===== src/rtl/key_debounce_pkg.sv =====
// key_debounce_pkg: shared types and defaults for the key debouncer.
//   key_state_e     per-channel FSM state (UP, WAIT_DOWN, DOWN, WAIT_UP)
//   DEF_*           default timing constants in CLK cycles
//   is_pressed()    debounced level decoded from an FSM state
package key_debounce_pkg;

  // Encoding chosen so that bit 1 alone is the debounced level: the
  // decoded KEY_STATE comes from a single flop and cannot glitch.
  typedef enum logic [1:0] {
    UP        = 2'b00,
    WAIT_DOWN = 2'b01,
    DOWN      = 2'b10,
    WAIT_UP   = 2'b11
  } key_state_e;

  localparam int unsigned DEF_DEBOUNCE_CYCLES = 500_000;     // 10 ms at 50 MHz
  localparam int unsigned DEF_REPEAT_DELAY    = 25_000_000;  // 500 ms at 50 MHz
  localparam int unsigned DEF_REPEAT_PERIOD   = 5_000_000;   // 100 ms at 50 MHz

  function automatic logic is_pressed(input key_state_e s);
    return s[1];
  endfunction

endpackage


===== src/rtl/key_debounce_ch.sv =====
// key_debounce_ch: one debounced key channel.
//   clk        system clock
//   rst_n      asynchronous active-low reset (externally synchronized release)
//   key_n      raw key level, active-low, asynchronous to clk
//   state_o    FSM state (debounced level is state_o[1])
//   press_o    one-cycle pulse on debounced press (and on auto-repeat)
//   release_o  one-cycle pulse on debounced release
// Optional feature: define KEY_DEBOUNCE_REPEAT_EN to enable auto-repeat.
module key_debounce_ch
  import key_debounce_pkg::*;
#(
  parameter int unsigned DEBOUNCE_CYCLES = DEF_DEBOUNCE_CYCLES
`ifdef KEY_DEBOUNCE_REPEAT_EN
  ,
  parameter int unsigned REPEAT_DELAY    = DEF_REPEAT_DELAY,
  parameter int unsigned REPEAT_PERIOD   = DEF_REPEAT_PERIOD
`endif
) (
  input  logic       clk,
  input  logic       rst_n,
  input  logic       key_n,
  output key_state_e state_o,
  output logic       press_o,
  output logic       release_o
);

  localparam int unsigned CNT_W = $clog2(DEBOUNCE_CYCLES);
  localparam logic [CNT_W-1:0] CNT_LAST = CNT_W'(DEBOUNCE_CYCLES - 1);

  logic [1:0]       sync_q, sync_d;
  key_state_e       state_q, state_d;
  logic [CNT_W-1:0] cnt_q, cnt_d;
  logic             press_q, press_d;
  logic             release_q, release_d;
  logic             key_s;
  logic             rpt_fire;

  // Two-flop synchronizer; flops idle at 1 (released).
  assign sync_d = {sync_q[0], key_n};
  assign key_s  = sync_q[1];

`ifdef KEY_DEBOUNCE_REPEAT_EN
  localparam int unsigned RPT_MAX = (REPEAT_DELAY > REPEAT_PERIOD) ? REPEAT_DELAY : REPEAT_PERIOD;
  localparam int unsigned RPT_W   = (RPT_MAX > 2) ? $clog2(RPT_MAX) : 1;
  localparam logic [RPT_W-1:0] RPT_FIRST = RPT_W'(REPEAT_DELAY - 1);
  localparam logic [RPT_W-1:0] RPT_NEXT  = RPT_W'(REPEAT_PERIOD - 1);

  logic [RPT_W-1:0] rpt_cnt_q, rpt_cnt_d;
  logic             rpt_armed_q, rpt_armed_d;

  // Counts only while DOWN and still held; any other cycle clears it, so
  // the first repeat is always measured from the latest entry into DOWN.
  // rpt_armed_q selects the first delay versus the steady repeat period.
  always_comb begin
    rpt_cnt_d   = '0;
    rpt_armed_d = 1'b0;
    rpt_fire    = 1'b0;
    if (state_q == DOWN && !key_s) begin
      if (rpt_cnt_q == (rpt_armed_q ? RPT_NEXT : RPT_FIRST)) begin
        rpt_fire    = 1'b1;
        rpt_armed_d = 1'b1;
      end else begin
        rpt_cnt_d   = rpt_cnt_q + 1'b1;
        rpt_armed_d = rpt_armed_q;
      end
    end
  end
`else
  assign rpt_fire = 1'b0;
`endif

  always_comb begin
    state_d   = state_q;
    cnt_d     = cnt_q;
    press_d   = 1'b0;
    release_d = 1'b0;
    case (state_q)
      UP: begin
        if (!key_s) begin
          state_d = WAIT_DOWN;
          cnt_d   = '0;
        end
      end
      WAIT_DOWN: begin
        if (key_s) begin
          state_d = UP;
        end else if (cnt_q == CNT_LAST) begin
          state_d = DOWN;
          press_d = 1'b1;
        end else begin
          cnt_d = cnt_q + 1'b1;
        end
      end
      DOWN: begin
        if (key_s) begin
          state_d = WAIT_UP;
          cnt_d   = '0;
        end
      end
      WAIT_UP: begin
        if (!key_s) begin
          state_d = DOWN;
        end else if (cnt_q == CNT_LAST) begin
          state_d   = UP;
          release_d = 1'b1;
        end else begin
          cnt_d = cnt_q + 1'b1;
        end
      end
      default: state_d = UP;
    endcase
    // Repeats fire only in DOWN, releases only leaving WAIT_UP: never together.
    press_d = press_d | rpt_fire;
  end

  always_ff @(posedge clk or negedge rst_n) begin
    if (!rst_n) begin
      sync_q      <= 2'b11;
      state_q     <= UP;
      cnt_q       <= '0;
      press_q     <= 1'b0;
      release_q   <= 1'b0;
`ifdef KEY_DEBOUNCE_REPEAT_EN
      rpt_cnt_q   <= '0;
      rpt_armed_q <= 1'b0;
`endif
    end else begin
      sync_q      <= sync_d;
      state_q     <= state_d;
      cnt_q       <= cnt_d;
      press_q     <= press_d;
      release_q   <= release_d;
`ifdef KEY_DEBOUNCE_REPEAT_EN
      rpt_cnt_q   <= rpt_cnt_d;
      rpt_armed_q <= rpt_armed_d;
`endif
    end
  end

  assign state_o   = state_q;
  assign press_o   = press_q;
  assign release_o = release_q;

endmodule


===== src/rtl/key_debounce.sv =====
// key_debounce: N_KEYS independent push-button debouncers.
//   CLK          system clock (only clock)
//   RST          asynchronous active-low reset; release must already be
//                synchronized to CLK
//   KEY          raw key levels, active-low, asynchronous
//   KEY_STATE    debounced levels, active-high
//   KEY_PRESS    one-CLK pulse per debounced press (plus repeats if enabled)
//   KEY_RELEASE  one-CLK pulse per debounced release
// Output protocol: PRESS/RELEASE are single-cycle event strobes with no
// back-pressure; a consumer must sample them on every CLK edge. PRESS and
// RELEASE of one channel are never high together; channels may coincide.
// Optional feature: define KEY_DEBOUNCE_REPEAT_EN to enable auto-repeat.
module key_debounce
  import key_debounce_pkg::*;
#(
  parameter int unsigned N_KEYS          = 4,
  parameter int unsigned DEBOUNCE_CYCLES = DEF_DEBOUNCE_CYCLES,
  parameter int unsigned REPEAT_DELAY    = DEF_REPEAT_DELAY,
  parameter int unsigned REPEAT_PERIOD   = DEF_REPEAT_PERIOD
) (
  input  logic              CLK,
  input  logic              RST,
  input  logic [N_KEYS-1:0] KEY,
  output logic [N_KEYS-1:0] KEY_STATE,
  output logic [N_KEYS-1:0] KEY_PRESS,
  output logic [N_KEYS-1:0] KEY_RELEASE
);

  // Range check on the timing parameters; the block is empty and only
  // appears in the elaborated hierarchy for an illegal configuration.
  if (DEBOUNCE_CYCLES < 2 || REPEAT_DELAY < 1 || REPEAT_PERIOD < 1) begin : g_illegal_config
  end

  for (genvar i = 0; i < N_KEYS; i++) begin : g_ch
    key_state_e ch_state;

    key_debounce_ch #(
      .DEBOUNCE_CYCLES(DEBOUNCE_CYCLES)
`ifdef KEY_DEBOUNCE_REPEAT_EN
      ,
      .REPEAT_DELAY   (REPEAT_DELAY),
      .REPEAT_PERIOD  (REPEAT_PERIOD)
`endif
    ) u_ch (
      .clk      (CLK),
      .rst_n    (RST),
      .key_n    (KEY[i]),
      .state_o  (ch_state),
      .press_o  (KEY_PRESS[i]),
      .release_o(KEY_RELEASE[i])
    );

    assign KEY_STATE[i] = is_pressed(ch_state);
  end

endmodule


===== config.mk =====
export PLATFORM = asap7
export DESIGN_NAME = key_debounce
export DESIGN_NICKNAME = d
export VERILOG_FILES = /design/src/rtl/key_debounce_pkg.sv /design/src/rtl/key_debounce_ch.sv /design/src/rtl/key_debounce.sv
export SDC_FILE = /design/constraint.sdc
export NUM_CORES = 1
export LEC_CHECK = 0
export ABC_AREA = 0
export BUFFER_PORTS_ARGS = -buffer_cell BUFx4_ASAP7_75t_R
export CAP_MARGIN = 20
export CORE_MARGIN = 1
export CORE_UTILIZATION = 65
export CORNER = BC
export CTS_BUF_LIST = BUFx16f_ASAP7_75t_R
export CTS_CLUSTER_DIAMETER = 15
export CTS_CLUSTER_SIZE = 40
export DETAILED_ROUTE_END_ITERATION = 16
export PLACE_DENSITY = 0.85
export SYNTH_ARGS = -nofsm -noshare
export SYNTH_HDL_FRONTEND = slang
export SYNTH_SLANG_ARGS = --single-unit

===== constraint.sdc =====
# times in ps, capacitances in fF
create_clock -name CLK -period 450 [get_ports CLK]
set_input_delay 45 -clock CLK [delete_from_list [all_inputs] [get_ports CLK]]
set_output_delay 45 -clock CLK [all_outputs]
set_load 2 [all_outputs]

===== asap7_excerpts/config.mk =====
# From asap7/config.mk (excerpt)
# A value set with ?= is a default, which the design's own settings replace.
export DONT_USE_CELLS          = *x1p*_ASAP7* *xp*_ASAP7*
export DONT_USE_CELLS          += SDF* ICG*
export IO_PLACER_H             ?= M4
export IO_PLACER_V             ?= M5
export PLACE_DENSITY ?= 0.60
export MIN_ROUTING_LAYER       ?= M2
export MIN_CLK_ROUTING_LAYER   ?= M4
export MAX_ROUTING_LAYER       ?= M7

===== asap7_excerpts/tech.lef =====
# From asap7/lef/asap7_tech_1x_201209.lef (excerpt)
LAYER M2
  TYPE ROUTING ;
  DIRECTION HORIZONTAL ;
  WIDTH 0.018 ;
  PITCH 0.045 0.036 ;
END M2
LAYER M3
  TYPE ROUTING ;
  DIRECTION VERTICAL ;
  PITCH 0.036 ;
  WIDTH 0.018 ;
END M3
LAYER M4
  TYPE ROUTING ;
  DIRECTION HORIZONTAL ;
  PITCH 0.048 ;
  WIDTH 0.024 ;
END M4
LAYER M5
  TYPE ROUTING ;
  DIRECTION VERTICAL ;
  PITCH 0.048 ;
  WIDTH 0.024 ;
END M5
LAYER M6
  TYPE ROUTING ;
  DIRECTION HORIZONTAL ;
  PITCH 0.064 ;
  WIDTH 0.032 ;
END M6
LAYER M7
  TYPE ROUTING ;
  DIRECTION VERTICAL ;
  PITCH 0.064 ;
  WIDTH 0.032 ;
  TYPE ROUTING ;
  DIRECTION VERTICAL ;
END M7
# From asap7/lef/asap7sc7p5t_28_R_1x_220121a.lef (excerpt)
SITE asap7sc7p5t
  CLASS CORE ;
  SIZE 0.054 BY 0.270 ;
END asap7sc7p5t

===== asap7_excerpts/setRC.tcl =====
# From asap7/setRC.tcl (excerpt)
# Resistance in kohm and capacitance in fF, per um of wire. Final timing uses extracted values instead.
set_layer_rc -layer M2 -resistance 4.62311E-02 -capacitance 1.84542E-01
set_layer_rc -layer M3 -resistance 3.63251E-02 -capacitance 1.53955E-01
set_layer_rc -layer M4 -resistance 2.03083E-02 -capacitance 1.89434E-01
set_layer_rc -layer M5 -resistance 1.93005E-02 -capacitance 1.71593E-01
set_layer_rc -layer M6 -resistance 1.18619E-02 -capacitance 1.76146E-01
set_layer_rc -layer M7 -resistance 1.25311E-02 -capacitance 1.47030E-01
set_wire_rc -signal -resistance 3.23151E-02 -capacitance 1.73323E-01
set_wire_rc -clock -resistance 5.13971E-02 -capacitance 1.44549E-01

===== asap7_excerpts/cells.lib =====
/* An excerpt, not the whole library; the values are those that the flow read. It holds, for a
   selection of cell families, the type with the most total area after synthesis of run 1. It also
   covers part of the worst setup path after layout of run 1. Delay tables are given for some arcs
   of that path, cut to the rows and columns near its slews and loads. Where several tables fit an
   arc's edges, the slowest sets its delay; tables that set no delay on this path are left out.
   Units and nominal conditions, the same in each file, are given once. Other cells, attributes and
   tables are omitted. */
/* asap7/lib/NLDM/asap7sc7p5t_AO_RVT_FF_nldm_211120.lib.gz */
library (asap7sc7p5t_AO_RVT_FF_nldm_211120) {
  delay_model : table_lookup;
  capacitive_load_unit (1,ff);
  leakage_power_unit : "1pW";
  time_unit : "1ps";
  voltage_unit : "1V";
  nom_temperature : 0;
  nom_voltage : 0.77;
  operating_conditions (PVT_0P77V_0C) {
    process : 1;
    temperature : 0;
    voltage : 0.77;
  }
  lu_table_template (delay_template_7x7_x1) {
    variable_1 : input_net_transition;
    variable_2 : total_output_net_capacitance;
  }
  cell (AOI21x1_ASAP7_75t_R) {
    area : 0.11664;
    pin (Y) {
      direction : output;
      function : "(!A1 * !B) + (!A2 * !B)";
      timing () {
        related_pin : "B";
        timing_sense : negative_unate;
        timing_type : combinational;
        when : "(A1 * !A2)";
        cell_fall (delay_template_7x7_x1) {
          index_1 ("20, 40");
          index_2 ("0.72, 1.44");
          values ( \
            "8.177, 10.2935", \
            "10.3678, 13.1575" \
          );
        }
      }
    }
    pin (A1) {
      direction : input;
      capacitance : 1.23979;
      rise_capacitance : 1.22328;
      fall_capacitance : 1.23979;
    }
    pin (A2) {
      direction : input;
      capacitance : 1.08977;
      rise_capacitance : 1.08884;
      fall_capacitance : 1.08977;
    }
    pin (B) {
      direction : input;
      capacitance : 1.24162;
      rise_capacitance : 1.24162;
      fall_capacitance : 1.23913;
    }
  }
}
/* asap7/lib/NLDM/asap7sc7p5t_OA_RVT_FF_nldm_211120.lib.gz */
library (asap7sc7p5t_OA_RVT_FF_nldm_211120) {
  lu_table_template (delay_template_7x7_x1) {
    variable_1 : input_net_transition;
    variable_2 : total_output_net_capacitance;
  }
  cell (OAI21x1_ASAP7_75t_R) {
    area : 0.11664;
    pin (Y) {
      direction : output;
      function : "(!A1 * !A2) + (!B)";
      timing () {
        related_pin : "A2";
        timing_sense : negative_unate;
        timing_type : combinational;
        cell_rise (delay_template_7x7_x1) {
          index_1 ("5, 10, 20");
          index_2 ("1.44, 2.88");
          values ( \
            "9.5004, 13.1941", \
            "10.7015, 14.4116", \
            "12.7978, 16.8088" \
          );
        }
      }
    }
    pin (A1) {
      direction : input;
      capacitance : 1.23921;
      rise_capacitance : 1.23921;
      fall_capacitance : 1.22492;
    }
    pin (A2) {
      direction : input;
      capacitance : 1.07892;
      rise_capacitance : 1.07761;
      fall_capacitance : 1.07892;
    }
    pin (B) {
      direction : input;
      capacitance : 1.37889;
      rise_capacitance : 1.37827;
      fall_capacitance : 1.37889;
    }
  }
}
/* asap7/lib/NLDM/asap7sc7p5t_SIMPLE_RVT_FF_nldm_211120.lib.gz */
library (asap7sc7p5t_SIMPLE_RVT_FF_nldm_250407) {
  lu_table_template (delay_template_7x7) {
    variable_1 : input_net_transition;
    variable_2 : total_output_net_capacitance;
  }
  cell (NAND2x1_ASAP7_75t_R) {
    area : 0.08748;
    cell_leakage_power : 73.0228;
    leakage_power () {
      value : 73.0228;
    }
    pin (Y) {
      direction : output;
      function : "(!A) + (!B)";
    }
    pin (A) {
      direction : input;
      capacitance : 1.07898;
      rise_capacitance : 1.07898;
      fall_capacitance : 1.04531;
    }
    pin (B) {
      direction : input;
      capacitance : 1.08055;
      rise_capacitance : 1.07894;
      fall_capacitance : 1.08055;
    }
  }
  cell (OR3x1_ASAP7_75t_R) {
    area : 0.08748;
    cell_leakage_power : 72.8067;
    leakage_power () {
      value : 72.8067;
    }
    pin (Y) {
      direction : output;
      function : "(A) + (B) + (C)";
    }
    pin (A) {
      direction : input;
      capacitance : 0.653695;
      rise_capacitance : 0.653695;
      fall_capacitance : 0.652467;
    }
    pin (B) {
      direction : input;
      capacitance : 0.613187;
      rise_capacitance : 0.60146;
      fall_capacitance : 0.613187;
    }
    pin (C) {
      direction : input;
      capacitance : 0.646268;
      rise_capacitance : 0.633163;
      fall_capacitance : 0.646268;
    }
  }
  cell (OR4x1_ASAP7_75t_R) {
    area : 0.10206;
    pin (Y) {
      direction : output;
      function : "(A) + (B) + (C) + (D)";
      timing () {
        related_pin : "D";
        timing_sense : positive_unate;
        timing_type : combinational;
        cell_fall (delay_template_7x7) {
          index_1 ("20, 40");
          index_2 ("1.44, 2.88, 5.76, 11.52");
          values ( \
            "30.6621, 35.3639, 43.2724, 57.4055", \
            "33.0999, 37.8695, 45.8455, 59.9948" \
          );
        }
      }
    }
    pin (A) {
      direction : input;
      capacitance : 0.65693;
      rise_capacitance : 0.65693;
      fall_capacitance : 0.65538;
    }
    pin (B) {
      direction : input;
      capacitance : 0.613645;
      rise_capacitance : 0.602144;
      fall_capacitance : 0.613645;
    }
    pin (C) {
      direction : input;
      capacitance : 0.612334;
      rise_capacitance : 0.599666;
      fall_capacitance : 0.612334;
    }
    pin (D) {
      direction : input;
      capacitance : 0.630443;
      rise_capacitance : 0.61667;
      fall_capacitance : 0.630443;
    }
  }
  cell (OR5x1_ASAP7_75t_R) {
    area : 0.11664;
    pin (Y) {
      direction : output;
      function : "(A) + (B) + (C) + (D) + (E)";
      timing () {
        related_pin : "E";
        timing_sense : positive_unate;
        timing_type : combinational;
        cell_fall (delay_template_7x7) {
          index_1 ("10, 20, 40");
          index_2 ("2.88, 5.76");
          values ( \
            "40.6736, 49.1681", \
            "42.1233, 50.6051", \
            "44.5211, 53.0345" \
          );
        }
      }
    }
    pin (A) {
      direction : input;
      capacitance : 0.56734;
      rise_capacitance : 0.56734;
      fall_capacitance : 0.565436;
    }
    pin (B) {
      direction : input;
      capacitance : 0.522478;
      rise_capacitance : 0.511084;
      fall_capacitance : 0.522478;
    }
    pin (C) {
      direction : input;
      capacitance : 0.520474;
      rise_capacitance : 0.508527;
      fall_capacitance : 0.520474;
    }
    pin (D) {
      direction : input;
      capacitance : 0.52088;
      rise_capacitance : 0.508005;
      fall_capacitance : 0.52088;
    }
    pin (E) {
      direction : input;
      capacitance : 0.561649;
      rise_capacitance : 0.547954;
      fall_capacitance : 0.561649;
    }
  }
}
/* asap7/lib/NLDM/asap7sc7p5t_SEQ_RVT_FF_nldm_220123.lib */
library (asap7sc7p5t_SEQ_RVT_FF_nldm_220123) {
  lu_table_template (delay_template_7x7) {
    variable_1 : input_net_transition;
    variable_2 : total_output_net_capacitance;
  }
  cell (DFFASRHQNx1_ASAP7_75t_R) {
    area : 0.37908;
    leakage_power () {
      value : 190.671;
    }
    pin (QN) {
      direction : output;
      function : "IQN";
      timing () {
        related_pin : "CLK";
        timing_sense : non_unate;
        timing_type : rising_edge;
        cell_fall (delay_template_7x7) {
          index_1 ("5, 10");
          index_2 ("1.44, 2.88, 5.76");
          values ( \
            "40.4407, 46.7566, 56.3899", \
            "41.9779, 48.2945, 57.9249" \
          );
        }
      }
    }
    pin (CLK) {
      direction : input;
      capacitance : 0.503152;
      rise_capacitance : 0.503152;
      fall_capacitance : 0.502958;
    }
    pin (D) {
      direction : input;
      capacitance : 0.623429;
      rise_capacitance : 0.623429;
      fall_capacitance : 0.620511;
    }
    pin (RESETN) {
      direction : input;
      capacitance : 0.802909;
      rise_capacitance : 0.802909;
      fall_capacitance : 0.800303;
    }
    pin (SETN) {
      direction : input;
      capacitance : 1.16446;
      rise_capacitance : 1.16211;
      fall_capacitance : 1.16446;
    }
    ff (IQN,IQNN) {
      clear : "!SETN";
      clocked_on : "CLK";
      next_state : "!D";
      preset : "!RESETN";
    }
  }
}

# ---- Word-level counts from Yosys, hierarchy flattened
# Cells that the tools add are included.
dict set report word_totals {
  regBits 100
  output_inout_bits 12
  elab_cells 148
}
dict set report op_classes {
  addsub 4
  eq_ne 40
  muxes 72
  n_reduce_logical 12
}
# operator count
set ops {}
lappend ops {{$mux W19} 20}
lappend ops {{$pmux W19 S4} 4}
lappend ops {{$add A19 B1 Y19 const B} 4}
lappend ops {{$eq A19 B19 Y1 const B} 4}
lappend ops {{$mux W2} 24}
lappend ops {{$pmux W2 S4} 4}
lappend ops {{$reduce_and A4 Y1} 8}
lappend ops {{$mux W1} 20}
lappend ops {{$eq A2 B2 Y1 const B} 8}
lappend ops {{$ne A2 B1 Y1 const B} 8}
lappend ops {{$ne A2 B2 Y1 const B} 8}
lappend ops {{$ne A3 B1 Y1 const B} 4}
lappend ops {{$ne A3 B3 Y1 const B} 4}
lappend ops {{$eq A2 B1 Y1 const B} 4}
lappend ops {{$logic_not A2 Y1} 4}

# ---- Depth between registers and ports, before layout
# Gate-level depths: netlist of run 1.
dict set report logic_depth {
  word_depth 4
  mapped_depth 8
  depth_no_buf 6
}

# ---- Cells and area by module
# From an unflattened synthesis of run 1, not the netlist that was laid out.
dict set report hier_totals {
  hier_cells 483
  area_unflattened_um2 72.433
}
# module instances cells_per_inst area_each_um2 seq_area_each_um2
set modules_own_cells {}
lappend modules_own_cells {{key_debounce_ch at g_ch[0].u_ch ...} 3 122 18.138 9.477}
lappend modules_own_cells {{key_debounce_ch at g_ch[3].u_ch} 1 117 18.021 9.477}

# ---- Worst setup path after synthesis of run 1
# Ideal clock, no wire load.
dict set report synth_path {
  path_type {reg-to-reg}
  startpoint {reg g_ch[1].u_ch.cnt_q[0]}
  endpoint {reg g_ch[1].u_ch.cnt_q[17]}
  arrival_time_ps 236.6
  required_time_ps 443.3
  path_slack_ps 206.7
  stages_incl_launch_ff 7
  n_path_buf 0
  period_less_slack_ps 243.3
  path_cell_list {DFFASRHQNx1 OR5x1 OR4x1 OR5x1 OR4x1 OAI21x1 AOI21x1}
}
dict set report synth_between {
  elab_chain_len 4
  elab_cells_between_ends 6
}
# element line
set synth_lines {}
lappend synth_lines {{start: declaration} key_debounce_ch.sv:32} ;# logic [CNT_W-1:0] cnt_q, cnt_d;
lappend synth_lines {{start signal: assignment} key_debounce_ch.sv:130} ;# cnt_q <= cnt_d;
lappend synth_lines {{$add A19 B1 Y19 / $eq A19 B19 Y1 (equally long branches)} n/a}
lappend synth_lines {{$mux W19 (*)} {key_debounce_ch.sv:87, key_debounce_ch.sv:103}}
lappend synth_lines {{$mux W19 (on tied branches)} {key_debounce_ch.sv:101, key_debounce_ch.sv:85}}
lappend synth_lines {{$pmux W19 S4 (*)} key_debounce_ch.sv:77} ;# case (state_q)
# Every way passes the cells marked *; elsewhere a longest branch is shown, timed or not. The select of a mux whose other input is x is not followed.
# A chain may end at the register's enable or synchronous reset.

# ---- Final worst setup path of run 1
# Ends and elaborated chain as after synthesis.

# ---- Use of the excerpt's cells after synthesis of run 1
# lib_cell count area_um2
set synth_cell_usage {}
lappend synth_cell_usage {DFFASRHQNx1 100 37.908}
lappend synth_cell_usage {NAND2x1 43 3.762}
lappend synth_cell_usage {OR3x1 42 3.674}
lappend synth_cell_usage {OR4x1 26 2.654}
lappend synth_cell_usage {OAI21x1 19 2.216}
lappend synth_cell_usage {OR5x1 11 1.283}
lappend synth_cell_usage {AOI21x1 8 0.933}
lappend synth_cell_usage {{types not in the excerpt (21)} 245 21.724}
lappend synth_cell_usage {total 494 74.154}

# ---- Slew, load and delay along the final worst setup path of run 1
# Extracted parasitics: loads include the wires, and delays are computed at the effective capacitance, not at the whole load.
dict set report layout_launch {
  path_type {reg-to-reg}
  launch_clk_at_ps 36.8
}
# lib_cell arc edge_in_out wire_delay_in_ps input_transition_ps load_cap_fF arc_delay_ps out_arrival_ps
set layout_path_arcs {}
lappend layout_path_arcs {DFFASRHQNx1 {CLK -> QN} {rise -> fall} 0.0 9.6 4.55 53.6 90.4}
lappend layout_path_arcs {OR5x1 {E -> Y} {fall -> fall} 0.1 36.7 4.40 48.4 139.0}
lappend layout_path_arcs {OR4x1 {D -> Y} {fall -> fall} 0.5 31.8 4.85 42.2 181.6}
lappend layout_path_arcs {OR5x1 {E -> Y} {fall -> fall} 0.2 32.2 4.10 47.0 228.8}
lappend layout_path_arcs {OR4x1 {D -> Y} {fall -> fall} 0.4 30.2 2.41 35.0 264.2}
lappend layout_path_arcs {OAI21x1 {A2 -> Y} {fall -> rise} 0.2 19.5 2.47 15.5 279.9}
lappend layout_path_arcs {AOI21x1 {B -> Y} {rise -> fall} 0.2 24.8 0.80 8.9 289.0}
dict set report layout_path_end {
  arrival_time_ps 289.1
  required_time_ps 479.8
  path_slack_ps 190.7
}

==> results of run 1 <==
registers in the layout, summed over array words and instances, names as in the netlist:
register	cells
g_ch.u_ch.cnt_q	76
g_ch.u_ch.press_o	4
g_ch.u_ch.release_o	4
g_ch.u_ch.state_o	8
g_ch.u_ch.sync_q	8
how the worst min path moves through the flow:
stage / to / slack (ps)
after CTS: g_ch[2].u_ch.sync_q[0] / 9
after detailed placement: g_ch[0].u_ch.sync_q[1] / 31
after floorplan: g_ch[0].u_ch.sync_q[0] / 19
final: g_ch[0].u_ch.sync_q[0] / 10
after global routing: g_ch[2].u_ch.sync_q[0] / 8
after global placement: g_ch[1].u_ch.sync_q[1] / 31
metal layers:
| metal | share of wire | wire length [um] | GRT usage |
|---|---|---|---|
| M4 | 0.071 | 78 | 0.01840 |
| M6 | 0 | 0 | 0 |
| M7 | 0 | 0 | 0 |
| M5 | 0.025 | 27 | 0.03067 |
| M2 | 0.36 | 399 | 0.1973 |
| M3 | 0.54 | 588 | 0.1795 |
worst register-to-register path, delay by kind of cell, from the launching register on:
kind / cells / stage delay, ps
AND/OR/NAND/NOR: 4 / 174
flip-flops: 1 / 54
AO/OA/AOI/OAI: 2 / 25
cell families after synthesis:
logic type             after synthesis
AND/OR/NAND/NOR                    222
flip-flops                         100
buffers and inverters               87
AO/OA/AOI/OAI                       60
XOR/XNOR                            24
other                                1
Yosys cell counts, drive strengths merged, types with 5 or more instances:
master and instances:
XNOR2 14, INV 61, OR2 16, NOR2 14, BUF 26, AND2 18
AOI21 8, AND3 39, OA21 13, NAND2 43, AND4 5, OR5 11
XOR2 10, OAI21 19, OR3 42, DFFASRHQN 100, AO21 7, OR4 26
final cells by class:
class	instances	area [um2]	share of cell area
Inverter	61	2.668	0.03179
Tie cell	100	4.374	0.05212
Tap cell	78	2.274	0.02710
Clock buffer	9	2.887	0.03440
Timing Repair Buffer	17	1.735	0.02067
Clock inverter	7	0.4374	0.005212
Sequential cell	100	37.91	0.4517
Multi-Input combinational cell	306	31.64	0.3770
layout by cell type (no fill, tap or decap), types with 11 or more instances in the layout:
cell type and instances:
DFFASRHQNx1 100, TIEHIx1 100, INVx1 62, NAND2x1 43
OR3x1 42, AND3x1 39, OR4x1 26, OAI21x1 19
AND2x2 18, BUFx4 17, OR2x2 16, NOR2x1 14
XNOR2x2 14, OA21x2 13, OR5x1 11
power by group through the flow:
stage	Combinational [mW]	Sequential, mW	Clock [mW]
global route	0.0657	0.230	0.331
CTS	0.0620	0.230	0.320
global placement	0.0607	0.233	0
floorplan	0.0514	0.232	0
detailed placement	0.0618	0.233	0
finish	0.0625	0.230	0.318
==> run summary, run 1 <==
Status: finished clean
Global route overflow: 0
Hold Startpoint: KEY[0]
Largest net degree at the start of global routing: 101
Longest Clk Path Bufs: 2
Synth warn: 1
Critical-path top delay cell: DFFASRHQNx1
Cts repair resizes: 0
# Max-Cap Violations: 0
Placed instance area: 80.60 um2
Row cnt: 39
Vias in the first global route: 4,261
Hold depth: 1
Place WS: 195.4 ps
H-tree depth: 3
Max-slew headroom: 0.2223
Setup Total Neg Slack: 0 ps
Gr usage total: 0.08655
Drt wl/cell: 1.614 um
Post-synthesis cell type count: 28
Utilization after layout: 0.7492
Ports: 18
Total stage count of the critical path: 6
Fraction of power spent switching nets: 0.2985
Synth top area share: 0.5112
Post-synthesis cell count: 494
Reg2Reg Setup Slack: 191 ps
Die Wd: 12.68 um
CTS sink count: 100
Crit path from: g_ch[1].u_ch.cnt_q[0]
Core Region: 112.0 um2
Hold_ws: 10.49 ps
Yosys reg bits: 100
Routed wire length: 1094 um
Synth Area per Inst: 0.1501 um2
XOR/XNOR Fraction of Synth Area: 0.05191
Yosys top cell by area: DFFASRHQNx1
Die Ht: 12.68 um
Post-synthesis async set-or-reset flop share: 1.000
Clock power frac: 0.521
Placed insts: 662
Startpoint types: flip-flop
Simple-gate portion of the synthesized area: 0.2796
Worst Slack Setup Final: 190.7 ps
First-pass GRT wire length: 1874 um
Leakage power: 37.46 nW
Die area: 160.8 um2
Reg2Reg Depth: 6
CP required: 480 ps
Complex-gate fraction of the synthesized area: 0.09516
Fmax: 3.857 GHz
CP delay by family, top: simple AND/OR/NAND/NOR gates
Share of power burned in combinational logic: 0.103
Reg-to-reg endpoint: g_ch[1].u_ch.cnt_q[17]
Hold WC Path Type: primary input to flip-flop
Largest family of logic cells by synthesized area: simple AND/OR/NAND/NOR gates
Filler cells: 563
CP endpoint kind: flip-flop
PwrDens: 7267 nW/um2
GPL Wtd Cong: 0.5078
Finished Cell Area: 83.92 um2
Final std cells w/o fill: 678
Antenna Nets Post-Route: 0
Setup Skew: 3.523 ps
Skew-Pair Late Insertion Delay: 38 ps
Seq pwr share: 0.376
Synth top area cells: DFFASRHQNx1, NAND2x1, OR3x1, AND3x1, INVx1
Worst-path clk slew: 12 ps
CP cell instances: OR5x1 > OR4x1 > OR5x1 > OR4x1 > OAI21x1 > AOI21x1
Fin crit period: 259.3 ps
Setup violations, final: 0
Adder-cell share of the synthesized area: 0
Unrepaired setup endpoints after global routing: no
Diode count: 0
CP max FO: 6
Hold Violations, Final: 0
Dominant synthesized flop cell: DFFASRHQNx1
Sw Pwr: 0.1821 mW
CP Buf/Inv Count: 0
Sequential area share after synthesis: 0.5112
Area growth, synth to finish: 13.17%
CTS tree: done
DRT Pass-1 Iters: 3
RR Startpoint: g_ch[1].u_ch.cnt_q[0]
Post-CTS Hold Fix Bufs: 0
Total power: 0.6099 mW
CP Data Arrival Time: 289 ps
Post-DR vias/cell: 6.715
Root buf cell: BUFx16f
Final net count: 601
Number of remaining DRC errors: 0
Worst path max stage delay: 54 ps
Max Slew Vio Count: 0
Via Count: 4,553
Mapped cell area: 74.15 um2
Starting Density: 0.6620
Hpwl dp: 770.6 um
Transition time at the pin with the least slew margin: 248.8 ps
Max VDD drop: 0.004349 V
Setup bufs post-CTS: 0
Iteration-0 DRC Markers: 151
Internal Power: 0.4278 mW
End of the critical path: g_ch[1].u_ch.cnt_q[17]
Share of layout cells above drive strength 1: 0.1817
Tcrit/Tclk final: 0.5762
Buffers on Ports: 17
Crit path kind: flip-flop to flip-flop
CTS Buf Count: 9
Note: power is estimated with default switching activity, not from simulation.
==> run 2: changes to the inputs <==
Settings changed: CORE_UTILIZATION 65 to 56, PLACE_DENSITY 0.85 to 0.78.
Clock period 450 ps to 230 ps, I/O delays scaled along.
==> run 2 against run 1 <==
- count of clock-buffer cells in the layout is the same
- hold slack lost 5.7 ps
- largest power group unchanged
- routed wire length grew 6.5%
- maximum frequency grew 13%
- largest cell class unchanged
- via count grew 6.7%
- clock power grew 96%
- register-to-register slack lost 190 ps
- final area grew 6.5%
- combinational power grew to 2.6 times the previous value
- cell count grew 9.6%
- die area grew 13%
- total power grew 100%
==> run summary, run 2 (synthesis gave the netlist of run 1 again) <==
Status: finished clean
PwrDens: 13,710 nW/um2 (+89%)
Number of remaining DRC errors: 0 (unchanged)
Share of layout cells above drive strength 1: 0.2549 (+0.07327)
Startpoint types: flip-flop
CTS tree: done
CTS sink count: 100 (unchanged)
Starting Density: 0.5712 (-0.09078)
Setup Skew: 6.783 ps (+3.260 ps)
GPL Wtd Cong: 0.5249 (+3.4%)
CP required: 260 ps (-220 ps)
CTS Buf Count: 9 (unchanged)
Global route overflow: 0 (unchanged)
Hold_ws: 4.801 ps (-5.693 ps)
Final net count: 660 (+9.8%)
Antenna Nets Post-Route: 0 (unchanged)
First-pass GRT wire length: 2016 um (+7.6%)
DRT Pass-1 Iters: 2 (-1)
Skew-Pair Late Insertion Delay: 42 ps (+4 ps)
Utilization after layout: 0.6883 (-0.06085)
Drt wl/cell: 1.568 um (-2.8%)
# Max-Cap Violations: 0 (unchanged)
Crit path from: g_ch[3].u_ch.cnt_q[4]
RR Startpoint: g_ch[3].u_ch.cnt_q[4]
Diode count: 0 (unchanged)
Worst-path clk slew: 10 ps (-2 ps)
Longest Clk Path Bufs: 2 (unchanged)
CP endpoint kind: flip-flop
Max VDD drop: 0.005375 V (+24%)
Reg2Reg Setup Slack: 0.6 ps (-190 ps)
Setup Total Neg Slack: 0 ps (unchanged)
Crit path kind: flip-flop to flip-flop
Setup violations, final: 0 (unchanged)
Routed wire length: 1165 um (+6.5%)
Transition time at the pin with the least slew margin: 92.98 ps (-155.9 ps)
Hold Violations, Final: 0 (unchanged)
Die area: 182.4 um2 (+13%)
Post-DR vias/cell: 6.538 (-2.6%)
Hpwl dp: 840.2 um (+9.0%)
Iteration-0 DRC Markers: 59 (-61%)
Most frequent cells in the layout: DFFASRHQNx1, TIEHIx1, INVx1, BUFx3, NAND2x1
H-tree depth: 3 (unchanged)
Area growth, synth to finish: 20.51%
CP max FO: 4 (-2)
Final std cells w/o fill: 743 (+9.6%)
Unrepaired setup endpoints after global routing: yes
Vias in the first global route: 4,588 (+7.7%)
Fmax: 4.359 GHz (+13%)
Tcrit/Tclk final: 0.9974 (+0.4212)
Max Slew Vio Count: 0 (unchanged)
Largest net degree at the start of global routing: 49 (-51%)
Buffers on Ports: 17 (unchanged)
Fin crit period: 229.4 ps (-29.88 ps)
Largest register by flop count: g_ch.u_ch.cnt_q
Max FFs per register: 76 (unchanged)
Die Wd: 13.51 um (+6.5%)
Ports: 18 (unchanged)
CP Data Arrival Time: 259 ps (-30 ps)
Leakage power: 44.80 nW (+20%)
Row cnt: 42 (+7.7%)
Gr usage total: 0.08357 (-0.002976)
Die Ht: 13.51 um (+6.5%)
Hold WC Path Type: primary input to asynchronous set/reset pin
Via Count: 4,858 (+6.7%)
Root buf cell: BUFx16f
Max-slew headroom: 0.7094 (+0.4871)
Placed insts: 712 (+7.6%)
Core Region: 129.8 um2 (+16%)
run 2: cell count changes in the layout (fill, tap and decap cells not counted):
cell and change:
BUFx3 +47, BUFx2 +9, BUFx6f +3, INVx3 +2
AND2x2 -1, AND2x4 +1, INVx2 -1, INVx4 -1
run 2: final timing paths:
kind | endpoint | cells after the start
max | g_ch[3].u_ch.cnt_q[17] | 6
min | g_ch[1].u_ch.state_o[1] | 2
max reg2reg | g_ch[3].u_ch.cnt_q[17] | 6
min reg2reg | g_ch[2].u_ch.sync_q[1] | 1
max in group asynchronous | g_ch[1].u_ch.cnt_q[2] | 3
min in group CLK | g_ch[1].u_ch.sync_q[0] | 3
run 2: critical path, stage by stage (launching register included):
cell	delay [ps]
DFFASRHQNx1	42
OR5x1	42
OR4x1	32
OR4x1	34
OR3x1	26
XOR2x2	26
AND2x2	14
run 2: cell type report:
type | count | area (um2)
Clock buffer | 9 | 2.887
Clock inverter | 7 | 0.4374
Fill cell | 652 | 40.46
Inverter | 61 | 2.668
Multi-Input combinational cell | 306 | 31.70
Sequential cell | 100 | 37.91
Tap cell | 84 | 2.449
Tie cell | 100 | 4.374
Timing Repair Buffer | 76 | 6.940
run 2: per-layer routing:
| layer | share of wire | vias to the layer above | global-route usage | wire (um) |
|---|---|---|---|---|
| M6 | 0 | 0 | 0 | 0 |
| M3 | 0.54 | 218 | 0.1816 | 629 |
| M2 | 0.38 | 2750 | 0.1830 | 448 |
| M5 | 0.011 | 0 | 0.01616 | 13 |
| M1 | - | 1877 | - | - |
| M7 | 0 | - | 0 | 0 |
| M4 | 0.064 | 13 | 0.02694 | 74 |
run 2: what timing repair did:
item                       in CTS  in global routing
setup endpoints to repair       6                  3
resized for setup               0                  0
setup buffers                   2                  4
hold buffers                    9                  0
pin swaps                       4                  7
hold endpoints to repair       17                  0
run 2: through the flow:
step	power, mW	area (um2)	worst slack, ps
global placement	0.5977	84.86	1.626
detailed placement	0.6008	84.86	-2.129
CTS	1.228	89.01	-1.586
finish	1.225	89.36	0.6039
floorplan	0.5542	78.57	-7.779
global route	1.260	89.36	-2.519
run 2: where the power goes:
group | leakage (nW) | switching [mW] | internal [mW]
sequential | 10.3 | 0.0166 | 0.422
combinational | 31.3 | 0.0904 | 0.0719
clock | 3.20 | 0.258 | 0.366
==> run 3: changes to the inputs <==
Settings changed: CORE_UTILIZATION 56 to 57, CTS_BUF_LIST BUFx16f_ASAP7_75t_R to BUFx4_ASAP7_75t_R, PLACE_DENSITY 0.78 to 0.79, TNS_END_PERCENT set to 100.
==> run 3 against run 2 <==
- global-route usage about the same
- die area decreased by 1.5%
- clock power decreased by 46%
- critical path type unchanged
- largest cell class unchanged
==> run summary, run 3 (synthesis gave the netlist of run 1 again) <==
Setup Total Neg Slack: 0 ps (unchanged)
CP Buf/Inv Count: 1 (+1)
Placed insts: 712 (unchanged)
Final net count: 662 (+0.30%)
Fmax: 4.447 GHz (+2.0%)
# Max-Cap Violations: 0 (unchanged)
Starting Density: 0.5907 (+0.01950)
Drt wl/cell: 1.553 um (-0.94%)
Leakage power: 42.53 nW (-5.1%)
Worst-path clk slew: 22 ps (+13 ps)
Final std cells w/o fill: 743 (unchanged)
Setup violations, final: 0 (unchanged)
Die Ht: 13.41 um (-0.76%)
Post-DR vias/cell: 6.538 (unchanged)
DRT Pass-1 Iters: 4 (+2)
CP required: 267 ps (+8 ps)
Fin crit period: 224.8 ps (-4.548 ps)
CTS sink count: 100 (unchanged)
Fraction of power spent switching nets: 0.3445 (+0.04692)
Reg2Reg Setup Slack: 5 ps (+5 ps)
Internal Power: 0.6092 mW (-29%)
Gr usage total: 0.08366 (+0.00008411)
Hold Violations, Final: 0 (unchanged)
Tcrit/Tclk final: 0.9776 (-0.01977)
Number of remaining DRC errors: 0 (unchanged)
Transition time at the pin with the least slew margin: 146.3 ps (+53.28 ps)
Hold WC Path Type: primary input to asynchronous set/reset pin
Core Region: 125.5 um2 (-3.3%)
H-tree depth: 3 (unchanged)
Max Slew Vio Count: 0 (unchanged)
Unrepaired setup endpoints after global routing: yes
Skew-Pair Late Insertion Delay: 50 ps (+8 ps)
Area growth, synth to finish: 18.01%
Clock power frac: 0.365 (-0.144)
Share of layout cells above drive strength 1: 0.2587 (+0.003767)
Share of power burned in combinational logic: 0.166 (+0.033)
Worst Slack Setup Final: 5.152 ps (+4.548 ps)
Place WS: 0.6489 ps (+2.778 ps)
CP max FO: 5 (+1)
Row cnt: 41 (-2.4%)
Iteration-0 DRC Markers: 137 (+130%)
Reg-to-reg endpoint: g_ch[1].u_ch.cnt_q[14]
Die Wd: 13.41 um (-0.76%)
Antenna Nets Post-Route: 0 (unchanged)
Worst path max stage delay: 48 ps (+5 ps)
Seq pwr share: 0.468 (+0.110)
Global route overflow: 0 (unchanged)
Routed wire length: 1154 um (-0.94%)
CTS tree: done
Critical-path top delay cell: DFFASRHQNx1
Max-slew headroom: 0.5429 (-0.1665)
Most frequent cells in the layout: DFFASRHQNx1, TIEHIx1, INVx1, BUFx3, NAND2x1
Reg2Reg Depth: 7 (+1)
GPL Wtd Cong: 0.5204 (-0.86%)
PwrDens: 10,620 nW/um2 (-23%)
Largest register by flop count: g_ch.u_ch.cnt_q
Hpwl dp: 851.9 um (+1.4%)
Cts repair resizes: 0 (unchanged)
Buffers on Ports: 17 (unchanged)
Startpoint types: flip-flop
CP Data Arrival Time: 262 ps (+3 ps)
Cell mode on critical path: OR3x1
Setup Skew: 3.507 ps (-3.276 ps)
CP delay by family, top: simple AND/OR/NAND/NOR gates
Status: finished clean
Via Count: 4,858 (unchanged)
Crit path kind: flip-flop to flip-flop
CTS Buf Count: 9 (unchanged)
Diode count: 0 (unchanged)
Max VDD drop: 0.004725 V (-12%)
CP endpoint kind: flip-flop
Sw Pwr: 0.3202 mW (-12%)
First-pass GRT wire length: 2006 um (-0.50%)
Ports: 18 (unchanged)
Largest net degree at the start of global routing: 63 (+29%)
Max FFs per register: 76 (unchanged)
Vias in the first global route: 4,592 (+0.087%)
Root buf cell: BUFx4
CP cell instances: OR5x1 > OR4x1 > BUFx6f > OR3x1 > OR3x1 > XNOR2x2 > AND2x2
RR Startpoint: g_ch[1].u_ch.cnt_q[2]
Die area: 179.7 um2 (-1.5%)
Longest Clk Path Bufs: 2 (unchanged)
run 3: power groups by stage:
stage / sequential [mW] / combinational, mW / clock (mW)
after floorplan: 0.453 / 0.101 / 0
after global placement: 0.448 / 0.146 / 0
after detailed placement: 0.448 / 0.149 / 0
after CTS: 0.435 / 0.154 / 0.347
after global routing: 0.437 / 0.163 / 0.364
final: 0.435 / 0.155 / 0.340
run 3: layout make-up:
class / instances / area (um2)
fillers: 633 / 38.02
flip-flops and latches: 100 / 37.91
multi-input cells: 306 / 31.70
repair buffers: 78 / 6.984
tie cells: 100 / 4.374
inverters: 61 / 2.668
well taps: 82 / 2.391
clock buffers: 11 / 1.123
clock inverters: 5 / 0.3645
run 3: worst register-to-register path, delay by kind of cell (launching register included):
family	cells	stage delay, ps
simple gates	5	129
flops	1	48
xor+xnor	1	21
buf+inv	1	17
run 3: repair_timing:
item                                    4_1_cts  5_1_grt
setup buffers                                 1        0
hold buffers                                 13        1
endpoints found under the setup margin        2        6
endpoints found under the hold margin        25       10
pin swaps                                     1        3
cloned                                        0        0
run 3: worst max path at each step:
stage / from / to / slack, ps / cells after the start
2_1_floorplan: g_ch[1].u_ch.cnt_q[0] / g_ch[1].u_ch.cnt_q[17] / -8 / 6
3_3_place_gp: g_ch[3].u_ch.cnt_q[1] / g_ch[3].u_ch.cnt_q[18] / 6 / 6
3_5_place_dp: g_ch[3].u_ch.cnt_q[4] / g_ch[3].u_ch.cnt_q[17] / 0.6 / 6
4_1_cts: g_ch[1].u_ch.cnt_q[3] / g_ch[1].u_ch.cnt_q[17] / 3 / 6
5_1_grt: g_ch[1].u_ch.cnt_q[3] / g_ch[1].u_ch.cnt_q[17] / -0.4 / 6
6_report: g_ch[1].u_ch.cnt_q[2] / g_ch[1].u_ch.cnt_q[14] / 5 / 7
run 3: layer usage:
layer  global-route usage  vias up  wire length [um]  part of all wire
M1                      -     1881                 -                 -
M2                 0.1859     2724               424              0.37
M3                 0.1797      240               623              0.54
M4                0.02720       13                91             0.079
M5                0.01584        0                14             0.012
M6                      0        0                 0                 0
M7                      0        -                 0                 0
run 3: metrics by stage:
stage / hold WS (ps) / total power, mW / util / area (um2)
floorplan: -2.792 / 0.5542 / - / 78.57
global placement: 29.24 / 0.5937 / 0.6764 / 84.91
detailed placement: 29.29 / 0.5968 / 0.6764 / 84.91
CTS: 1.005 / 0.9364 / 0.6965 / 87.44
global route: 7.825 / 0.9635 / 0.6971 / 87.51
finish: 8.232 / 0.9295 / 0.6971 / 87.51
